==> src/rtl/emu_sys_ctrl_pkg.sv <==
// Shared constants for the emulator run controller: register map,
// run-state encoding and PAUSE_CAUSE bit layout.
package emu_sys_ctrl_pkg;

  localparam logic [11:0] ADDR_MODE_CTRL   = 12'h000;
  localparam logic [11:0] ADDR_STEP_CNT    = 12'h004;
  localparam logic [11:0] ADDR_TICK_CNT_LO = 12'h008;
  localparam logic [11:0] ADDR_TICK_CNT_HI = 12'h00C;
  localparam logic [11:0] ADDR_SCAN_CTRL   = 12'h010;
  localparam logic [11:0] ADDR_TICK_CMP_LO = 12'h014;
  localparam logic [11:0] ADDR_TICK_CMP_HI = 12'h018;
  localparam logic [11:0] ADDR_PAUSE_CAUSE = 12'h01C;

  // Trigger bank regions, selected by address bits [11:7]; bits [6:2]
  // pick the 32-bit bank inside a region.
  localparam logic [4:0] RGN_TRIG_STAT = 5'h08;  // 0x400-0x47C
  localparam logic [4:0] RGN_TRIG_EN   = 5'h09;  // 0x480-0x4FC
  localparam logic [4:0] RGN_TRIG_EDGE = 5'h0A;  // 0x500-0x57C

  typedef enum logic [1:0] {
    ST_PAUSED   = 2'd0,
    ST_RUNNING  = 2'd1,
    ST_STOPPING = 2'd2
  } run_state_t;

  localparam int unsigned CAUSE_HOST    = 0;
  localparam int unsigned CAUSE_STEP    = 1;
  localparam int unsigned CAUSE_CMP     = 2;
  localparam int unsigned CAUSE_TRIG    = 3;
  localparam int unsigned CAUSE_IDX_LSB = 16;

  function automatic int unsigned trig_banks(input int unsigned n);
    return (n + 31) / 32;
  endfunction

endpackage

==> src/rtl/emu_trig_bank.sv <==
// One bank of 32 model triggers: enable/edge config, previous-level
// history, latched status and lowest-index encode of the current hits.
// Bits at or above NBITS are forced to zero everywhere.
module emu_trig_bank
  import emu_sys_ctrl_pkg::*;
#(
  parameter int unsigned NBITS = 32
) (
  input  logic        clk,
  input  logic        rst_n,
  input  logic [31:0] trig,
  input  logic        load_prev,
  input  logic        advance,
  input  logic        en_wen,
  input  logic        edge_wen,
  input  logic [31:0] wdata,
  output logic [31:0] en_q,
  output logic [31:0] edge_q,
  output logic [31:0] stat_q,
  output logic        any_hit,
  output logic [4:0]  low_idx
);

  localparam logic [32:0] MASK_EXT = (33'd1 << NBITS) - 33'd1;
  localparam logic [31:0] MASK     = MASK_EXT[31:0];

  logic [31:0] prev_q;
  logic [31:0] hit;

  // Per-bit hit: rising edge when edge mode is selected, else high level.
  always_comb begin
    hit     = en_q & ((edge_q & trig & ~prev_q) | (~edge_q & trig));
    any_hit = |hit;
    low_idx = '0;
    for (int i = 31; i >= 0; i--) begin
      if (hit[i]) low_idx = 5'(i);
    end
  end

  // Host-written configuration, masked to the implemented bits.
  always_ff @(posedge clk or negedge rst_n) begin
    if (!rst_n) begin
      en_q   <= '0;
      edge_q <= '0;
    end else begin
      if (en_wen)   en_q   <= wdata & MASK;
      if (edge_wen) edge_q <= wdata & MASK;
    end
  end

  // Trigger history and status: seeded at run start, advanced per model tick.
  always_ff @(posedge clk or negedge rst_n) begin
    if (!rst_n) begin
      prev_q <= '0;
      stat_q <= '0;
    end else begin
      if (load_prev || advance) prev_q <= trig & MASK;
      if (advance)              stat_q <= hit;
    end
  end

endmodule

==> src/rtl/emu_run_ctrl.sv <==
// Emulator run controller: host-visible run/stop FSM with step, tick-compare
// and trigger stop conditions, plus the scan DMA kick-off register.
//
//   state       | meaning
//   ------------+----------------------------------------------------------
//   ST_PAUSED   | model frozen; counters writable; RUN write starts a run
//   ST_RUNNING  | model advancing on tick; pauses on step/cmp/trigger hit
//   ST_STOPPING | host asked to stop; pauses on the next tick
module emu_run_ctrl
  import emu_sys_ctrl_pkg::*;
#(
  parameter int unsigned TRIG_COUNT = 1,
  parameter int unsigned TICK_WIDTH = 64
) (
  input  logic                  host_clk,
  input  logic                  host_rst_n,
  input  logic                  tick,
  input  logic                  model_busy,
  output logic                  run_mode,
  output logic                  scan_mode,
  input  logic [TRIG_COUNT-1:0] trig,
  input  logic                  ctrl_wen,
  input  logic [11:0]           ctrl_waddr,
  input  logic [31:0]           ctrl_wdata,
  input  logic                  ctrl_ren,
  input  logic [11:0]           ctrl_raddr,
  output logic [31:0]           ctrl_rdata,
  output logic                  dma_start,
  output logic                  dma_direction,
  input  logic                  dma_running
);

  localparam int unsigned NBANK = trig_banks(TRIG_COUNT);
  localparam logic [TICK_WIDTH-1:0] TICK_ONE = {{(TICK_WIDTH-1){1'b0}}, 1'b1};

  run_state_t            state;
  logic                  cmp_en;
  logic [31:0]           pause_cause;
  logic [31:0]           step_cnt;
  logic [TICK_WIDTH-1:0] tick_cnt;
  logic [TICK_WIDTH-1:0] tick_cmp;
  logic [TICK_WIDTH-1:0] tick_cnt_inc;

  logic        mode_wr, go, advance, paused;
  logic        step_hit, cmp_hit, trig_hit, pause_now;
  logic [9:0]  trig_idx;
  logic [31:0] cause_next;

  logic [NBANK*32-1:0] trig_pad;
  logic [31:0]         bank_en   [NBANK];
  logic [31:0]         bank_edge [NBANK];
  logic [31:0]         bank_stat [NBANK];
  logic [4:0]          bank_low  [NBANK];
  logic [NBANK-1:0]    bank_any;
  logic [NBANK-1:0]    bank_en_wen;
  logic [NBANK-1:0]    bank_edge_wen;

  assign paused       = (state == ST_PAUSED);
  assign mode_wr      = ctrl_wen && (ctrl_waddr == ADDR_MODE_CTRL);
  assign go           = mode_wr && ctrl_wdata[0] && paused;
  assign advance      = run_mode && tick;
  assign tick_cnt_inc = tick_cnt + TICK_ONE;
  assign step_hit     = (step_cnt == 32'd1);
  assign cmp_hit      = cmp_en && tick && (tick_cnt_inc == tick_cmp);
  assign trig_hit     = |bank_any;
  assign pause_now    = !paused && tick &&
                        ((state == ST_STOPPING) || step_hit || cmp_hit || trig_hit);
  assign dma_start    = host_rst_n && ctrl_wen && (ctrl_waddr == ADDR_SCAN_CTRL) &&
                        ctrl_wdata[0];

  // Zero-extend the trigger vector to a whole number of banks.
  always_comb begin
    trig_pad                 = '0;
    trig_pad[TRIG_COUNT-1:0] = trig;
  end

  // Per-bank config write strobes.
  always_comb begin
    for (int b = 0; b < NBANK; b++) begin
      bank_en_wen[b]   = ctrl_wen && (ctrl_waddr[1:0] == 2'b00) &&
                         (ctrl_waddr[11:7] == RGN_TRIG_EN) && (ctrl_waddr[6:2] == 5'(b));
      bank_edge_wen[b] = ctrl_wen && (ctrl_waddr[1:0] == 2'b00) &&
                         (ctrl_waddr[11:7] == RGN_TRIG_EDGE) && (ctrl_waddr[6:2] == 5'(b));
    end
  end

  for (genvar b = 0; b < NBANK; b++) begin : g_bank
    localparam int unsigned BITS = ((TRIG_COUNT - b*32) >= 32) ? 32 : (TRIG_COUNT - b*32);
    emu_trig_bank #(.NBITS(BITS)) u_bank (
      .clk       (host_clk),
      .rst_n     (host_rst_n),
      .trig      (trig_pad[b*32 +: 32]),
      .load_prev (go),
      .advance   (advance),
      .en_wen    (bank_en_wen[b]),
      .edge_wen  (bank_edge_wen[b]),
      .wdata     (ctrl_wdata),
      .en_q      (bank_en[b]),
      .edge_q    (bank_edge[b]),
      .stat_q    (bank_stat[b]),
      .any_hit   (bank_any[b]),
      .low_idx   (bank_low[b])
    );
  end

  // Lowest global trigger index and the cause word captured on a pause.
  always_comb begin
    trig_idx = '0;
    for (int b = NBANK - 1; b >= 0; b--) begin
      if (bank_any[b]) trig_idx = {5'(b), bank_low[b]};
    end
    cause_next             = '0;
    cause_next[CAUSE_HOST] = (state == ST_STOPPING);
    cause_next[CAUSE_STEP] = step_hit;
    cause_next[CAUSE_CMP]  = cmp_hit;
    cause_next[CAUSE_TRIG] = trig_hit;
    if (trig_hit) cause_next[CAUSE_IDX_LSB +: 10] = trig_idx;
  end

  // Run FSM with its registered mode outputs and pause cause.
  always_ff @(posedge host_clk or negedge host_rst_n) begin
    if (!host_rst_n) begin
      state       <= ST_PAUSED;
      run_mode    <= 1'b0;
      scan_mode   <= 1'b0;
      cmp_en      <= 1'b0;
      pause_cause <= '0;
    end else begin
      if (mode_wr) begin
        scan_mode <= ctrl_wdata[1];
        cmp_en    <= ctrl_wdata[4];
      end
      case (state)
        ST_PAUSED: begin
          if (go) begin
            state       <= ST_RUNNING;
            run_mode    <= 1'b1;
            pause_cause <= '0;
          end
        end
        ST_RUNNING, ST_STOPPING: begin
          // A pause wins over any host write landing in the same cycle.
          if (pause_now) begin
            state       <= ST_PAUSED;
            run_mode    <= 1'b0;
            pause_cause <= cause_next;
          end else if (state == ST_RUNNING && mode_wr && !ctrl_wdata[0]) begin
            state <= ST_STOPPING;
          end
        end
        default: begin
          state    <= ST_PAUSED;
          run_mode <= 1'b0;
        end
      endcase
    end
  end

  // Step down-counter and tick counter: count while running, host-loaded while paused.
  always_ff @(posedge host_clk or negedge host_rst_n) begin
    if (!host_rst_n) begin
      step_cnt <= '0;
      tick_cnt <= '0;
    end else if (advance) begin
      if (step_cnt != 32'd0) step_cnt <= step_cnt - 32'd1;
      tick_cnt <= tick_cnt_inc;
    end else if (paused && ctrl_wen) begin
      if (ctrl_waddr == ADDR_STEP_CNT)    step_cnt <= ctrl_wdata;
      if (ctrl_waddr == ADDR_TICK_CNT_LO) tick_cnt[31:0] <= ctrl_wdata;
      if (ctrl_waddr == ADDR_TICK_CNT_HI) tick_cnt[TICK_WIDTH-1:32] <= ctrl_wdata[TICK_WIDTH-33:0];
    end
  end

  // Tick compare value and DMA direction (frozen while a transfer is running).
  always_ff @(posedge host_clk or negedge host_rst_n) begin
    if (!host_rst_n) begin
      tick_cmp      <= '0;
      dma_direction <= 1'b0;
    end else if (ctrl_wen) begin
      if (ctrl_waddr == ADDR_TICK_CMP_LO) tick_cmp[31:0] <= ctrl_wdata;
      if (ctrl_waddr == ADDR_TICK_CMP_HI) tick_cmp[TICK_WIDTH-1:32] <= ctrl_wdata[TICK_WIDTH-33:0];
      if (ctrl_waddr == ADDR_SCAN_CTRL && !dma_running) dma_direction <= ctrl_wdata[1];
    end
  end

  // Host read mux; anything unmapped reads zero.
  always_comb begin
    ctrl_rdata = '0;
    if (ctrl_ren && ctrl_raddr[1:0] == 2'b00) begin
      case (ctrl_raddr)
        ADDR_MODE_CTRL:   ctrl_rdata = {27'd0, cmp_en, model_busy, (state == ST_STOPPING),
                                        scan_mode, run_mode};
        ADDR_STEP_CNT:    ctrl_rdata = step_cnt;
        ADDR_TICK_CNT_LO: ctrl_rdata = tick_cnt[31:0];
        ADDR_TICK_CNT_HI: ctrl_rdata = 32'(tick_cnt[TICK_WIDTH-1:32]);
        ADDR_SCAN_CTRL:   ctrl_rdata = {30'd0, dma_direction, dma_running};
        ADDR_TICK_CMP_LO: ctrl_rdata = tick_cmp[31:0];
        ADDR_TICK_CMP_HI: ctrl_rdata = 32'(tick_cmp[TICK_WIDTH-1:32]);
        ADDR_PAUSE_CAUSE: ctrl_rdata = pause_cause;
        default: begin
          for (int b = 0; b < NBANK; b++) begin
            if (ctrl_raddr[6:2] == 5'(b)) begin
              case (ctrl_raddr[11:7])
                RGN_TRIG_STAT: ctrl_rdata = bank_stat[b];
                RGN_TRIG_EN:   ctrl_rdata = bank_en[b];
                RGN_TRIG_EDGE: ctrl_rdata = bank_edge[b];
                default:       ctrl_rdata = '0;
              endcase
            end
          end
        end
      endcase
    end
  end

endmodule

==> config.mk <==
export PLATFORM = asap7
export DESIGN_NAME = emu_run_ctrl
export DESIGN_NICKNAME = d
export VERILOG_FILES = /design/src/rtl/emu_sys_ctrl_pkg.sv /design/src/rtl/emu_trig_bank.sv /design/src/rtl/emu_run_ctrl.sv
export SDC_FILE = /design/constraint.sdc
export NUM_CORES = 1
export LEC_CHECK = 0
export ABC_CLOCK_PERIOD_IN_PS = 400
export BUFFER_PORTS_ARGS = -buffer_cell BUFx2_ASAP7_75t_R
export CORE_ASPECT_RATIO = 1.5
export CORE_MARGIN = 2
export CORE_UTILIZATION = 40
export CORNER = BC
export DETAILED_ROUTE_END_ITERATION = 6
export MAX_ROUTING_LAYER = M5
export PLACE_DENSITY_LB_ADDON = 0.2
export SYNTH_ARGS = -nofsm -noshare
export SYNTH_HDL_FRONTEND = slang
export SYNTH_SLANG_ARGS = --single-unit
export TNS_END_PERCENT = 20
==> constraint.sdc <==
# times in ps, capacitances in fF
create_clock -name host_clk -period 400 [get_ports host_clk]
set_input_delay 20 -clock host_clk [delete_from_list [all_inputs] [get_ports host_clk]]
set_output_delay 20 -clock host_clk [all_outputs]
set_load 0.5 [all_outputs]
# Yosys cells after proc, flatten, opt, wreduce, memory -nomap -nowiden
# Index checks and enable logic that the tools add are counted.
# Widths: inputs -> output; s select.
# word_totals
ff_bits	233
output_inout_bits	36
elab_cells	157
# classes
add_sub_neg	2
eq_ne	26
mux	55
bitwise	7
reduce_logical	52
# op_table
op	count
$mux 32	10
$pmux 32 s8	1
$mux 5	33
$mux 64	2
$pmux 32 s3	1
$eq 12x5->1 const B	7
$add 64x1->64 const B	1
$eq 64x64->1	1
$not 1->32	2
$pmux 32 s2	1
$eq 12x4->1 const B	4
$and 1x32->32	1
$and 32x1->32	1
$and 32x32->32	1
$eq 32x1->1 const B	1
$or 32x32->32	1
$reduce_bool 32->1	1
$reduce_or 32->1	1
$sub 32x1->32 const B	1
$eq 5x4->1 const B	5
$eq 12x3->1 const B	2
$logic_not 12->1	2
$logic_and 1x1->1	21
$reduce_and 2->1	7
other kinds (17)	34

# Longest topological paths before layout
# Gate-level depths: netlist (run 1).
# logic_depth
ltp_word	39
mapped_depth	13

# Modules after synthesis
# From an unflattened synthesis (run 1), not the netlist that was laid out.
# hier_totals
cells_unflattened	1736
hier_area_um2	220.420
# by_module_without_submodules
mod	n_inst	cells_per_inst	area_each_um2	seq_area_each_um2
emu_run_ctrl	1	1618	210.419	66.339
emu_trig_bank	1	118	10.002	1.516

# Least setup slack after synthesis (run 1)
# Ideal clock, no wire load.
# synth_timing
kind	register to register
startpoint	register tick_cnt[19]
endpoint	register run_mode
setup_time_ps	5.9
arrival_ps	376.3
t_required_ps	394.1
path_slack_ps	17.7
stages_incl_launch_ff	13
period_less_slack_ps	382.3
cell_sequence	DFFASRHQNx1 -> OR4x2 -> OR5x1 -> BUFx3 -> OR4x1 -> BUFx6f -> OR3x2 -> XNOR2x1 -> OR5x1 -> OR5x1 -> OR5x1 -> AO221x1 -> OA211x2
# synth_between
elab_chain_cells	8
# synth_rtl
element	line	text
from (decl)	emu_run_ctrl.sv:40	logic [TICK_WIDTH-1:0] tick_cnt;
from (signal assigned)	emu_run_ctrl.sv:166	tick_cnt <= tick_cnt_inc;
from (signal assigned)	emu_run_ctrl.sv:169	if (ctrl_waddr == ADDR_TICK_CNT_LO) tick_cnt[31:0] <= ctrl_wdata;
from (signal, indexed assignment)	emu_run_ctrl.sv:170	if (ctrl_waddr == ADDR_TICK_CNT_HI) tick_cnt[TICK_WIDTH-1:32] <= ctrl_wdata[TICK_WIDTH-33:0];
$add 64x1->64	emu_run_ctrl.sv:62	assign tick_cnt_inc = tick_cnt + TICK_ONE;
$eq 64x64->1	emu_run_ctrl.sv:64	assign cmp_hit = cmp_en && tick && (tick_cnt_inc == tick_cmp);
$logic_and 1x1->1	emu_run_ctrl.sv:64	
$logic_or 1x1->1 (2 in a row)	emu_run_ctrl.sv:67	((state == ST_STOPPING) || step_hit || cmp_hit || trig_hit);
$logic_and 1x1->1	emu_run_ctrl.sv:66	assign pause_now = !paused && tick &&
$ne 2x2->1 (no source line)	--	
$reduce_and 2->1 (no source line)	--	
to (signal assigned)	emu_run_ctrl.sv:124	run_mode <= 1'b0;
to (signal assigned)	emu_run_ctrl.sv:137	run_mode <= 1'b1;
to (signal assigned)	emu_run_ctrl.sv:145	run_mode <= 1'b0;
to (decl)	emu_run_ctrl.sv:19	output logic run_mode,
# No other way between the ends.
# A chain may end at the register's enable or synchronous reset.

# Worst setup path in the final report (run 1)
# layout_timing
startpoint	register tick_cnt[12]
endpoint	register run_mode
# Same word-level chain as after synthesis.

==> results of run 1 <==
[worst max path at each step]
stage / startpoint / to / slack [ps] / cells after the start
CTS: tick_cnt[19] / run_mode / 1 / 11
global placement: tick_cnt[19] / run_mode / 8 / 11
global route: tick_cnt[11] / run_mode / 0.5 / 12
finish: tick_cnt[12] / run_mode / 4 / 12
detailed placement: tick_cnt[19] / run_mode / 7 / 11
floorplan: tick_cnt[19] / run_mode / 18 / 12
[synth_stat cells]
master	n
AND2x2	30
AND3x1	38
AND4x1	21
AND5x1	4
AO21x1	193
AO221x1	7
AO222x2	1
AO22x1	10
AO32x1	31
AOI21x1	62
AOI221x1	1
BUFx2	102
BUFx3	7
BUFx4f	2
BUFx6f	1
DFFASRHQNx1	174
INVx1	88
NAND2x1	69
NAND3x1	2
NOR2x1	89
NOR3x1	6
OA211x2	20
OA21x2	90
OA222x2	34
OA22x2	39
OA31x2	2
OAI21x1	21
OAI22x1	10
OR2x2	38
OR3x1	58
OR3x2	1
OR4x1	71
OR4x2	1
OR5x1	26
TIEHIx1	1
XNOR2x1	2
XNOR2x2	40
XOR2x2	34
[power by group through the flow]
stage	combinational [uW]	sequential, uW	clock, uW
2_1_floorplan	82.6	577	0
3_3_place_gp	143	580	0
3_5_place_dp	143	580	0
4_1_cts	168	569	783
5_1_grt	177	570	802
6_report	171	570	780
[cells in the final DEF (no fill, tap or decap), drive strengths merged]
master       n
NOR2        89
NAND2       69
AO21       193
BUF        358
OA31         2
INV         91
AND5         4
OA222       34
AO22        10
TIEHI      174
OR3         59
OR2         38
XOR2        34
AO222        1
OR4         72
OA211       20
AOI221       1
NOR3         6
NAND3        2
AO221        7
OA22        39
OR5         26
AO32        31
AND2        30
OA21        90
AOI21       62
OAI22       10
AND4        21
DFFASRHQN  174
AND3        38
OAI21       21
XNOR2       42
[routing by layer]
metal	routed length (um)	vias up	part of all wire	GRT usage
M6	0	0	0	-
M2	2190	9932	0.31	0.234
M3	3990	1393	0.56	0.295
M7	0	-	0	-
M5	301	0	0.042	0.0390
M1	-	5896	-	-
M4	628	183	0.088	0.0269
[sequential cells by signal, summed over array words and instances, names as in the netlist]
signal	flops
pause_cause	4
g_bank.u_bank.stat_q	1
cmp_en	1
tick_cnt	64
step_cnt	32
g_bank.u_bank.en_q	1
g_bank.u_bank.edge_q	1
state	2
g_bank.u_bank.prev_q	1
run_mode	1
dma_direction	1
scan_mode	1
tick_cmp	64
[per-stage QoR]
step           area [um^2]  power [uW]
3_5_place_dp           213         724
3_3_place_gp           213         723
2_1_floorplan          199         660
4_1_cts                229        1520
5_1_grt                230        1550
6_report               230        1520
[cell type report]
cell class | instances | area (um^2)
fill | 2519 | 240
multi-input combinational | 1051 | 113
sequential | 174 | 66.0
timing repair buffer | 331 | 26.4
tie | 174 | 7.61
clock buffer | 27 | 7.03
tap | 196 | 5.72
inverter | 88 | 3.85
clock inverter | 3 | 0.233
[repair_timing]
action / 4_1_cts / 5_1_grt
resized for setup: 0 / 3
endpoints found under the setup margin: 0 / 5
endpoints found under the hold margin: 216 / 0
setup buffers: 0 / 4
hold buffers: 120 / 0
[cells by family (layout without fill, tap and decap cells)]
logic type / after synthesis / count (layout)
other: 1 / 174
xor gates and xnor gates: 76 / 76
AOI/OAI and AO/OA: 521 / 521
and+or+nand+nor: 454 / 454
buffers and inverters: 200 / 449
DFF: 174 / 174
[worst min-delay path, stage by stage]
cell	delay (ps)
BUFx2	11
BUFx2	16
AO21x1	15
AO21x1	13
==> results.py, run 1 <==
metrics = {
    "pwr": {
        "power_frac_comb": 0.113,
        "powerDensity_nw_per_um2": 6620,
        "swShare": 0.261,
        "ir_worst_vdd_mv": 4.42,
        "p_leak_uw": 0.151,
        "power_frac_clock": 0.513,
        "seqPwrFrac": 0.375,
        "p_int_uw": 1120,
        "switchingPower_uw": 396,
    },
    "setup_path": {
        "path_class": "reg2reg",
        "critPathMaxFanout": 7,
        "worstPathCellList": "BUFx3 > OR5x1 > OR3x1 > BUFx3 > OR3x1 > XNOR2x2 > AO221x1 > OR4x1 > OR5x1 > OR5x1 > AO221x1 > OA211x2",
        "path_buf_inv": 2,
        "cp_top_family": "simple AND/OR/NAND/NOR gates",
        "cp-start-kind": "flip-flop",
        "r2r_end": "run_mode",
        "r2r_slack_ps": 4,
        "crit_slowest_cell": "DFFASRHQNx1",
        "cpPeakStageDelay_ps": 54,
        "worstReg2RegStart": "tick_cnt[12]",
        "arrival_ps": 450,
        "end_kind": "flip-flop",
        "required_ps": 454,
        "crit_path_frequent_cell": "OR5x1",
        "r2r_cells": 12,
    },
    "floorplan": {
        "start_util": 0.406,
        "die_w_um": 21.8,
        "row_count": 98,
        "die_h_um": 30.8,
        "ios": 100,
        "core_um2": 470,
        "die_area_um2": 672,
    },
    "min_path": {
        "hp-class": "in2reg",
        "hold_depth": 4,
        "min-delay-start": "ctrl_wdata[27]",
        "holdPathEnd": "step_cnt[27]",
    },
    "layout": {
        "areaGrowthSynthToFinish_pct": 20.2,
        "final_nets": 1901,
        "utilization": 0.488,
        "antenna_cells": 0,
        "final-instance-count-excl-fill": 2044,
        "drive_gt1_frac": 0.376,
    },
    "clock_network": {
        "cts_tree": "built",
        "insertion_delay_ps": 63,
        "cts-root-buf": "BUFx8",
        "cts_sinks": 174,
        "cts_buffers": 17,
        "clk_path_buf_depth": 2,
        "clkTransAtPathRegs_ps": 10,
        "htree_levels": 4,
    },
    "synthesis": {
        "synth_cell_types": 38,
        "syn_avg_cell_area_um2": 0.134,
        "ys_seq_area_frac": 0.345,
        "netlist.top_cell.by_area": "DFFASRHQNx1",
        "synthAdderAreaFrac": 0,
        "synth-compound-area-share": 0.303,
        "synth_area_um2": 191,
        "synth-seq-cells": 174,
        "synth_area_leaders": "DFFASRHQNx1 35%, AO21x1 8.8%, OA21x2 4.8%",
        "synthSimpleGateAreaFrac": 0.223,
        "yosysWarnings": 1,
        "synthCells": 1426,
        "synth_top_area_share": 0.345,
        "synth-xor-area-share": 0.0640,
        "synth_comb_area_leader": "compound AO/OA/AOI/OAI gates",
    },
    "global_routing": {
        "grt_max_degree": 79,
        "track_usage": 0.161,
        "grt_pass1_wl_mm": 9.95,
        "grt_pass1_vias": 15000,
        "grt.overflow.total": 0,
    },
    "timing": {
        "relSlewSlack": 0.298,
        "fmax_mhz": 2530,
        "fin_skew_ps": 5.95,
        "rsz0062_at_grt": "false",
        "hold_viol_final": 0,
        "tightest_slew_ps": 225,
        "report.final.setup_viol": 0,
        "maxSlewViolCount": 0,
        "fin_crit_ps": 396,
        "timing.hold.ws_ps": 4.34,
        "tns_ps": 0,
        "postLayoutSetupSlackWorst_ps": 4.06,
        "period_share": 0.990,
    },
    "detailed_routing": {
        "remaining_drc_errors": 0,
        "wl_mm": 7.11,
        "wire_per_inst_um": 3.48,
        "via_per_inst": 8.51,
        "ant_nets": 0,
        "drt_iter0_drc": 385,
        "vias": 17400,
        "dr.pass1.iters": 4,
    },
    "placed_design": {
        "dp_cells": 1890,
        "dp_hpwl_mm": 5.17,
        "gp_congestion": 0.829,
        "port_buffers": 99,
        "pre_cts_ws_ps": 6.97,
    },
    "run": {
        "maxCapViolCount": 0,
    },
    "outcome": {
        "status": "complete, no violations",
    },
}
No activity file was read; power rests on OpenSTA's default activity.
==> run 2, diff against run 1 <==
--- a/config.mk
+++ b/config.mk
@@ -11,3 +11,3 @@
 export CORE_MARGIN = 2
-export CORE_UTILIZATION = 40
+export CORE_UTILIZATION = 62
 export CORNER = BC
--- a/constraint.sdc
+++ b/constraint.sdc
@@ -4,2 +4,2 @@
 set_output_delay 20 -clock host_clk [all_outputs]
-set_load 0.5 [all_outputs]
+set_load 2 [all_outputs]
==> run 2 against run 1 <==
Compared with the run above: the flow now finishes with violations (setup timing); sequential power is essentially flat; sequential share of layout area grew 0.46 points; sequential cell count is the same; hold slack lost 1.3 ps; core utilization grew 25 points; wire length shrank 11%; via count shrank 0.77%; combinational power shrank 5%; fmax shrank 1.1%; largest cell class unchanged.
==> results.py, run 2 (synthesis gave the netlist of run 1 again) <==
metrics = {
    "outcome": {
        "status": "complete, but fails checks",
        "failed_checks": "setup timing",
    },
    "layout": {
        "final-instance-count-excl-fill": 1984,
        "areaGrowthSynthToFinish_pct": 18.3,
        "layout_common_cells": "205 x BUFx2, 193 x AO21x1, 174 x DFFASRHQNx1, 174 x TIEHIx1, 94 x BUFx3",
        "drive_gt1_frac": 0.369,
        "utilization": 0.743,
        "antenna_cells": 0,
        "final_nets": 1877,
        "largestRegisters": "tick_cmp x64, tick_cnt x64, step_cnt x32",
        "fin_area_um2": 226,
        "layout_commonest_cell": "BUFx2",
    },
    "timing": {
        "tightest_slew_ps": 213,
        "maxSlewViolCount": 0,
        "report.final.setup_viol": 1,
        "period_share": 1.00,
        "hold_viol_final": 0,
        "fmax_mhz": 2500,
        "rsz0062_at_grt": "false",
        "fin_crit_ps": 400,
        "relSlewSlack": 0.333,
        "tns_ps": -0.328,
        "fin_skew_ps": 5.82,
        "postLayoutSetupSlackWorst_ps": -0.328,
    },
    "clock_network": {
        "htree_levels": 4,
        "cts-root-buf": "BUFx8",
        "cts_tree": "built",
        "cts_sinks": 174,
        "clkTransAtPathRegs_ps": 12,
        "cts_buffers": 17,
        "insertion_delay_ps": 62,
        "clk_path_buf_depth": 2,
    },
    "placed_design": {
        "dp_cells": 1842,
        "gp_congestion": 0.767,
        "placed_cell_area_um2": 211,
        "port_buffers": 99,
        "dp_hpwl_mm": 4.64,
    },
    "min_path": {
        "hold_depth": 4,
        "min-delay-start": "ctrl_wdata[27]",
        "holdPathEnd": "step_cnt[27]",
        "hp-class": "in2reg",
    },
    "detailed_routing": {
        "via_per_inst": 8.70,
        "remaining_drc_errors": 0,
        "dr.pass1.iters": 5,
        "drt_iter0_drc": 507,
        "vias": 17300,
        "ant_nets": 0,
        "wl_mm": 6.33,
        "wire_per_inst_um": 3.19,
    },
    "floorplan": {
        "die_w_um": 18.3,
        "core_um2": 304,
        "ios": 100,
        "start_util": 0.628,
        "die_h_um": 25.5,
        "row_count": 79,
        "die_area_um2": 467,
    },
    "setup_path": {
        "arrival_ps": 453,
        "cp-start-kind": "flip-flop",
        "path_class": "reg2reg",
        "worstReg2RegStart": "tick_cnt[17]",
        "r2r_end": "run_mode",
        "end_kind": "flip-flop",
        "r2r_slack_ps": -0.3,
        "critPathMaxFanout": 5,
        "required_ps": 453,
        "r2r_cells": 11,
    },
    "pwr": {
        "powerDensity_nw_per_um2": 6490,
        "p_leak_uw": 0.148,
        "ir_worst_vdd_mv": 4.20,
        "total_power_uw": 1470,
    },
    "global_routing": {
        "grt_max_degree": 77,
        "grt_pass1_wl_mm": 9.16,
        "grt.overflow.total": 0,
        "grt_pass1_vias": 15400,
        "track_usage": 0.207,
    },
    "run": {
        "maxCapViolCount": 0,
    },
}
## run 2: power by group
group          leakage (uW)  internal (uW)  switching, uW
clock network       0.00658            421            310
logic                 0.120           72.5           90.3
registers            0.0217            550           21.3
## run 2: critical path: stages (launching register included)
cell	delay [ps]
DFFASRHQNx1	48
BUFx3	21
OR4x1	37
OR2x2	26
OR4x1	32
OR3x2	36
XNOR2x1	18
OR5x1	37
OR5x1	33
OR5x1	44
AO221x1	27
OA211x2	28
## run 2: layout make-up
class | count | area, um^2
Fill cell | 1577 | 78.1
Clock buffer | 18 | 5.54
Inverter | 88 | 3.85
Sequential cell | 174 | 66.0
Clock inverter | 14 | 1.28
Timing Repair Buffer | 307 | 24.3
Multi-Input combinational cell | 1051 | 113
Tie cell | 174 | 7.61
Tap cell | 158 | 4.61
## run 2: worst max-delay path by stage
| stage | start | endpoint | cells after the start |
|---|---|---|---|
| floorplan | tick_cnt[19] | run_mode | 12 |
| global placement | tick_cnt[10] | run_mode | 10 |
| detailed placement | tick_cnt[10] | run_mode | 10 |
| CTS | tick_cnt[17] | run_mode | 11 |
| global route | tick_cnt[17] | run_mode | 11 |
| finish | tick_cnt[17] | run_mode | 11 |
## run 2: metrics by stage
step                      setup WS, ps  hold slack (ps)
final                           -0.328             3.05
after global routing             0.275            0.928
after CTS                         2.89           0.0928
after detailed placement          8.53             30.4
after global placement            13.2             29.6
after floorplan                   17.7             3.10
## run 2: layer usage
layer	up-vias	global-route usage	wire length, um
M1	5851	-	-
M2	9345	0.294	1600
M3	1860	0.379	3500
M4	214	0.0334	865
M5	0	0.0590	357
M6	0	-	0
M7	-	-	0
## run 2: what timing repair did
action	CTS	global route
gates resized for setup	0	4
setup buffers	0	3
hold buffers	107	0
hold endpoints to repair	186	0
setup endpoints to repair	0	1
==> run 3, diff against run 2 <==
- RECOVER_POWER: not set -> 50
==> run 3 against run 2 <==
Compared with the run above: worst setup slack barely moved; global-route usage did not move; largest power group unchanged; wire length barely moved; sequential power barely moved; critical path depth did not move; via count fell by 0.20%; die area did not move; clock skew barely moved; the flow finishes with violations (slew limit, setup timing).
==> results.py, run 3 (synthesis gave the netlist of run 1 again) <==
metrics = {
    "pwr": {
        "ir_worst_vdd_mv": 4.19,
        "switchingPower_uw": 421,
        "total_power_uw": 1470,
        "power_frac_clock": 0.499,
        "power_frac_comb": 0.111,
        "p_leak_uw": 0.148,
        "p_int_uw": 1040,
        "swShare": 0.287,
        "powerDensity_nw_per_um2": 6490,
        "seqPwrFrac": 0.391,
    },
    "timing": {
        "tns_ps": -0.302,
        "fin_skew_ps": 5.84,
        "fmax_mhz": 2500,
        "relSlewSlack": -0.0179,
        "period_share": 1.00,
        "tightest_slew_ps": 326,
        "report.final.setup_viol": 1,
        "maxSlewViolCount": 13,
        "fin_crit_ps": 400,
        "rsz0062_at_grt": "false",
        "hold_viol_final": 0,
        "timing.hold.ws_ps": 3.06,
        "postLayoutSetupSlackWorst_ps": -0.302,
    },
    "run": {
        "maxCapViolCount": 0,
    },
    "setup_path": {
        "arrival_ps": 453,
        "worstPathCellList": "BUFx3 > OR4x1 > OR2x2 > OR4x1 > OR3x2 > XNOR2x1 > OR5x1 > OR5x1 > OR5x1 > AO221x1 > OA211x2",
        "cpPeakStageDelay_ps": 48,
        "required_ps": 453,
        "cp_top_family": "simple AND/OR/NAND/NOR gates",
        "path_class": "reg2reg",
        "cp-start-kind": "flip-flop",
        "critPathMaxFanout": 5,
        "end_kind": "flip-flop",
        "crit_path_frequent_cell": "OR5x1",
        "crit_slowest_cell": "DFFASRHQNx1",
        "path_buf_inv": 1,
    },
    "clock_network": {
        "clkTransAtPathRegs_ps": 12,
        "clk_path_buf_depth": 2,
        "cts-root-buf": "BUFx8",
        "cts_tree": "built",
        "htree_levels": 4,
        "cts_buffers": 17,
        "insertion_delay_ps": 62,
        "cts_sinks": 174,
    },
    "floorplan": {
        "row_count": 79,
        "die_w_um": 18.3,
        "core_um2": 304,
        "ios": 100,
        "die_area_um2": 467,
        "start_util": 0.628,
        "die_h_um": 25.5,
    },
    "placed_design": {
        "gp_congestion": 0.767,
        "pre_cts_ws_ps": 8.53,
        "port_buffers": 99,
        "dp_hpwl_mm": 4.64,
    },
    "detailed_routing": {
        "dr.pass1.iters": 5,
        "wire_per_inst_um": 3.19,
        "wl_mm": 6.32,
        "via_per_inst": 8.69,
        "vias": 17200,
        "ant_nets": 0,
        "route.m3.wl_mm": 3.50,
        "drt_iter0_drc": 509,
        "routedLengthm2_mm": 1.59,
        "remaining_drc_errors": 0,
        "wl_m4_um": 875,
    },
    "global_routing": {
        "grt_pass1_vias": 15400,
        "track_usage": 0.207,
        "grt.overflow.total": 0,
        "grt_max_degree": 77,
        "grt_pass1_wl_mm": 9.16,
    },
    "layout": {
        "layout_commonest_cell": "BUFx2",
        "fillers": 1577,
        "antenna_cells": 0,
        "layout_common_cells": "207 x BUFx2, 193 x AO21x1, 174 x DFFASRHQNx1, 174 x TIEHIx1, 94 x BUFx3",
        "final_nets": 1877,
        "drive_gt1_frac": 0.369,
        "largestRegisters": "tick_cmp x64, tick_cnt x64, step_cnt x32",
        "areaGrowthSynthToFinish_pct": 18.2,
    },
    "min_path": {
        "hp-class": "in2reg",
    },
    "outcome": {
        "failed_checks": "slew limit, setup timing",
        "status": "complete, but fails checks",
    },
}
-- run 3: changes by cell type in the layout (fill, tap and decap cells not counted) --
cell,delta
BUFx2,+2
BUFx6f,-2
-- run 3: stage by stage --
step	cell area (um^2)	utilization	std cells
global placement	211	0.694	1842
detailed placement	211	0.694	1842
floorplan	199	-	1599
global route	226	0.743	1984
CTS	226	0.742	1981
finish	226	0.743	1984
-- run 3: final cells by class --
class / count / area (um^2) / area share
Timing Repair Buffer: 307 / 24.1 / 0.107
Inverter: 88 / 3.85 / 0.0170
Sequential cell: 174 / 66.0 / 0.292
Multi-Input combinational cell: 1051 / 113 / 0.500
Clock inverter: 14 / 1.28 / 0.00568
Clock buffer: 18 / 5.54 / 0.0245
Tap cell: 158 / 4.61 / 0.0204
Tie cell: 174 / 7.61 / 0.0337
-- run 3: layer usage --
layer,vias up,share of wire,track usage
M1,5851,-,-
M2,9316,0.25,0.294
M3,1851,0.55,0.379
M4,218,0.14,0.0334
M5,0,0.057,0.0590
M6,0,0,-
M7,-,0,-
-- run 3: what timing repair did --
action | 4_1_cts | 5_1_grt
hold buffers | 107 | 0
setup buffers | 0 | 3
endpoints found under the setup margin | 0 | 1
hold endpoints to repair | 186 | 0
resized for setup | 0 | 4
-- run 3: final timing paths --
kind                                                 start                         end  slack [ps]  depth (start not counted)
worst max register to register                tick_cnt[17]                    run_mode        -0.3                         11
worst min-delay path                        ctrl_wdata[27]                step_cnt[27]           3                          4
worst max-delay path                          tick_cnt[17]                    run_mode        -0.3                         11
worst min register to register  g_bank[0].u_bank.prev_q[0]  g_bank[0].u_bank.prev_q[0]          49                          2
max in group asynchronous                       host_rst_n                tick_cmp[39]         270                          4
min in group asynchronous                       host_rst_n                step_cnt[18]          16                          4
-- run 3: power by group through the flow --
stage | registers (uW) | clock network, uW | logic [uW]
final | 573 | 731 | 162
after global routing | 573 | 752 | 168
after CTS | 570 | 730 | 159
after detailed placement | 582 | 0 | 137
after global placement | 582 | 0 | 135
after floorplan | 577 | 0 | 82.6
-- run 3: worst register-to-register path, stage delays in order, from the launching register on --
cell and delay, ps:
DFFASRHQNx1 48, BUFx3 21, OR4x1 37, OR2x2 27, OR4x1 32, OR3x2 36, XNOR2x1 18, OR5x1 37
OR5x1 34, OR5x1 44, AO221x1 29, OA211x2 28
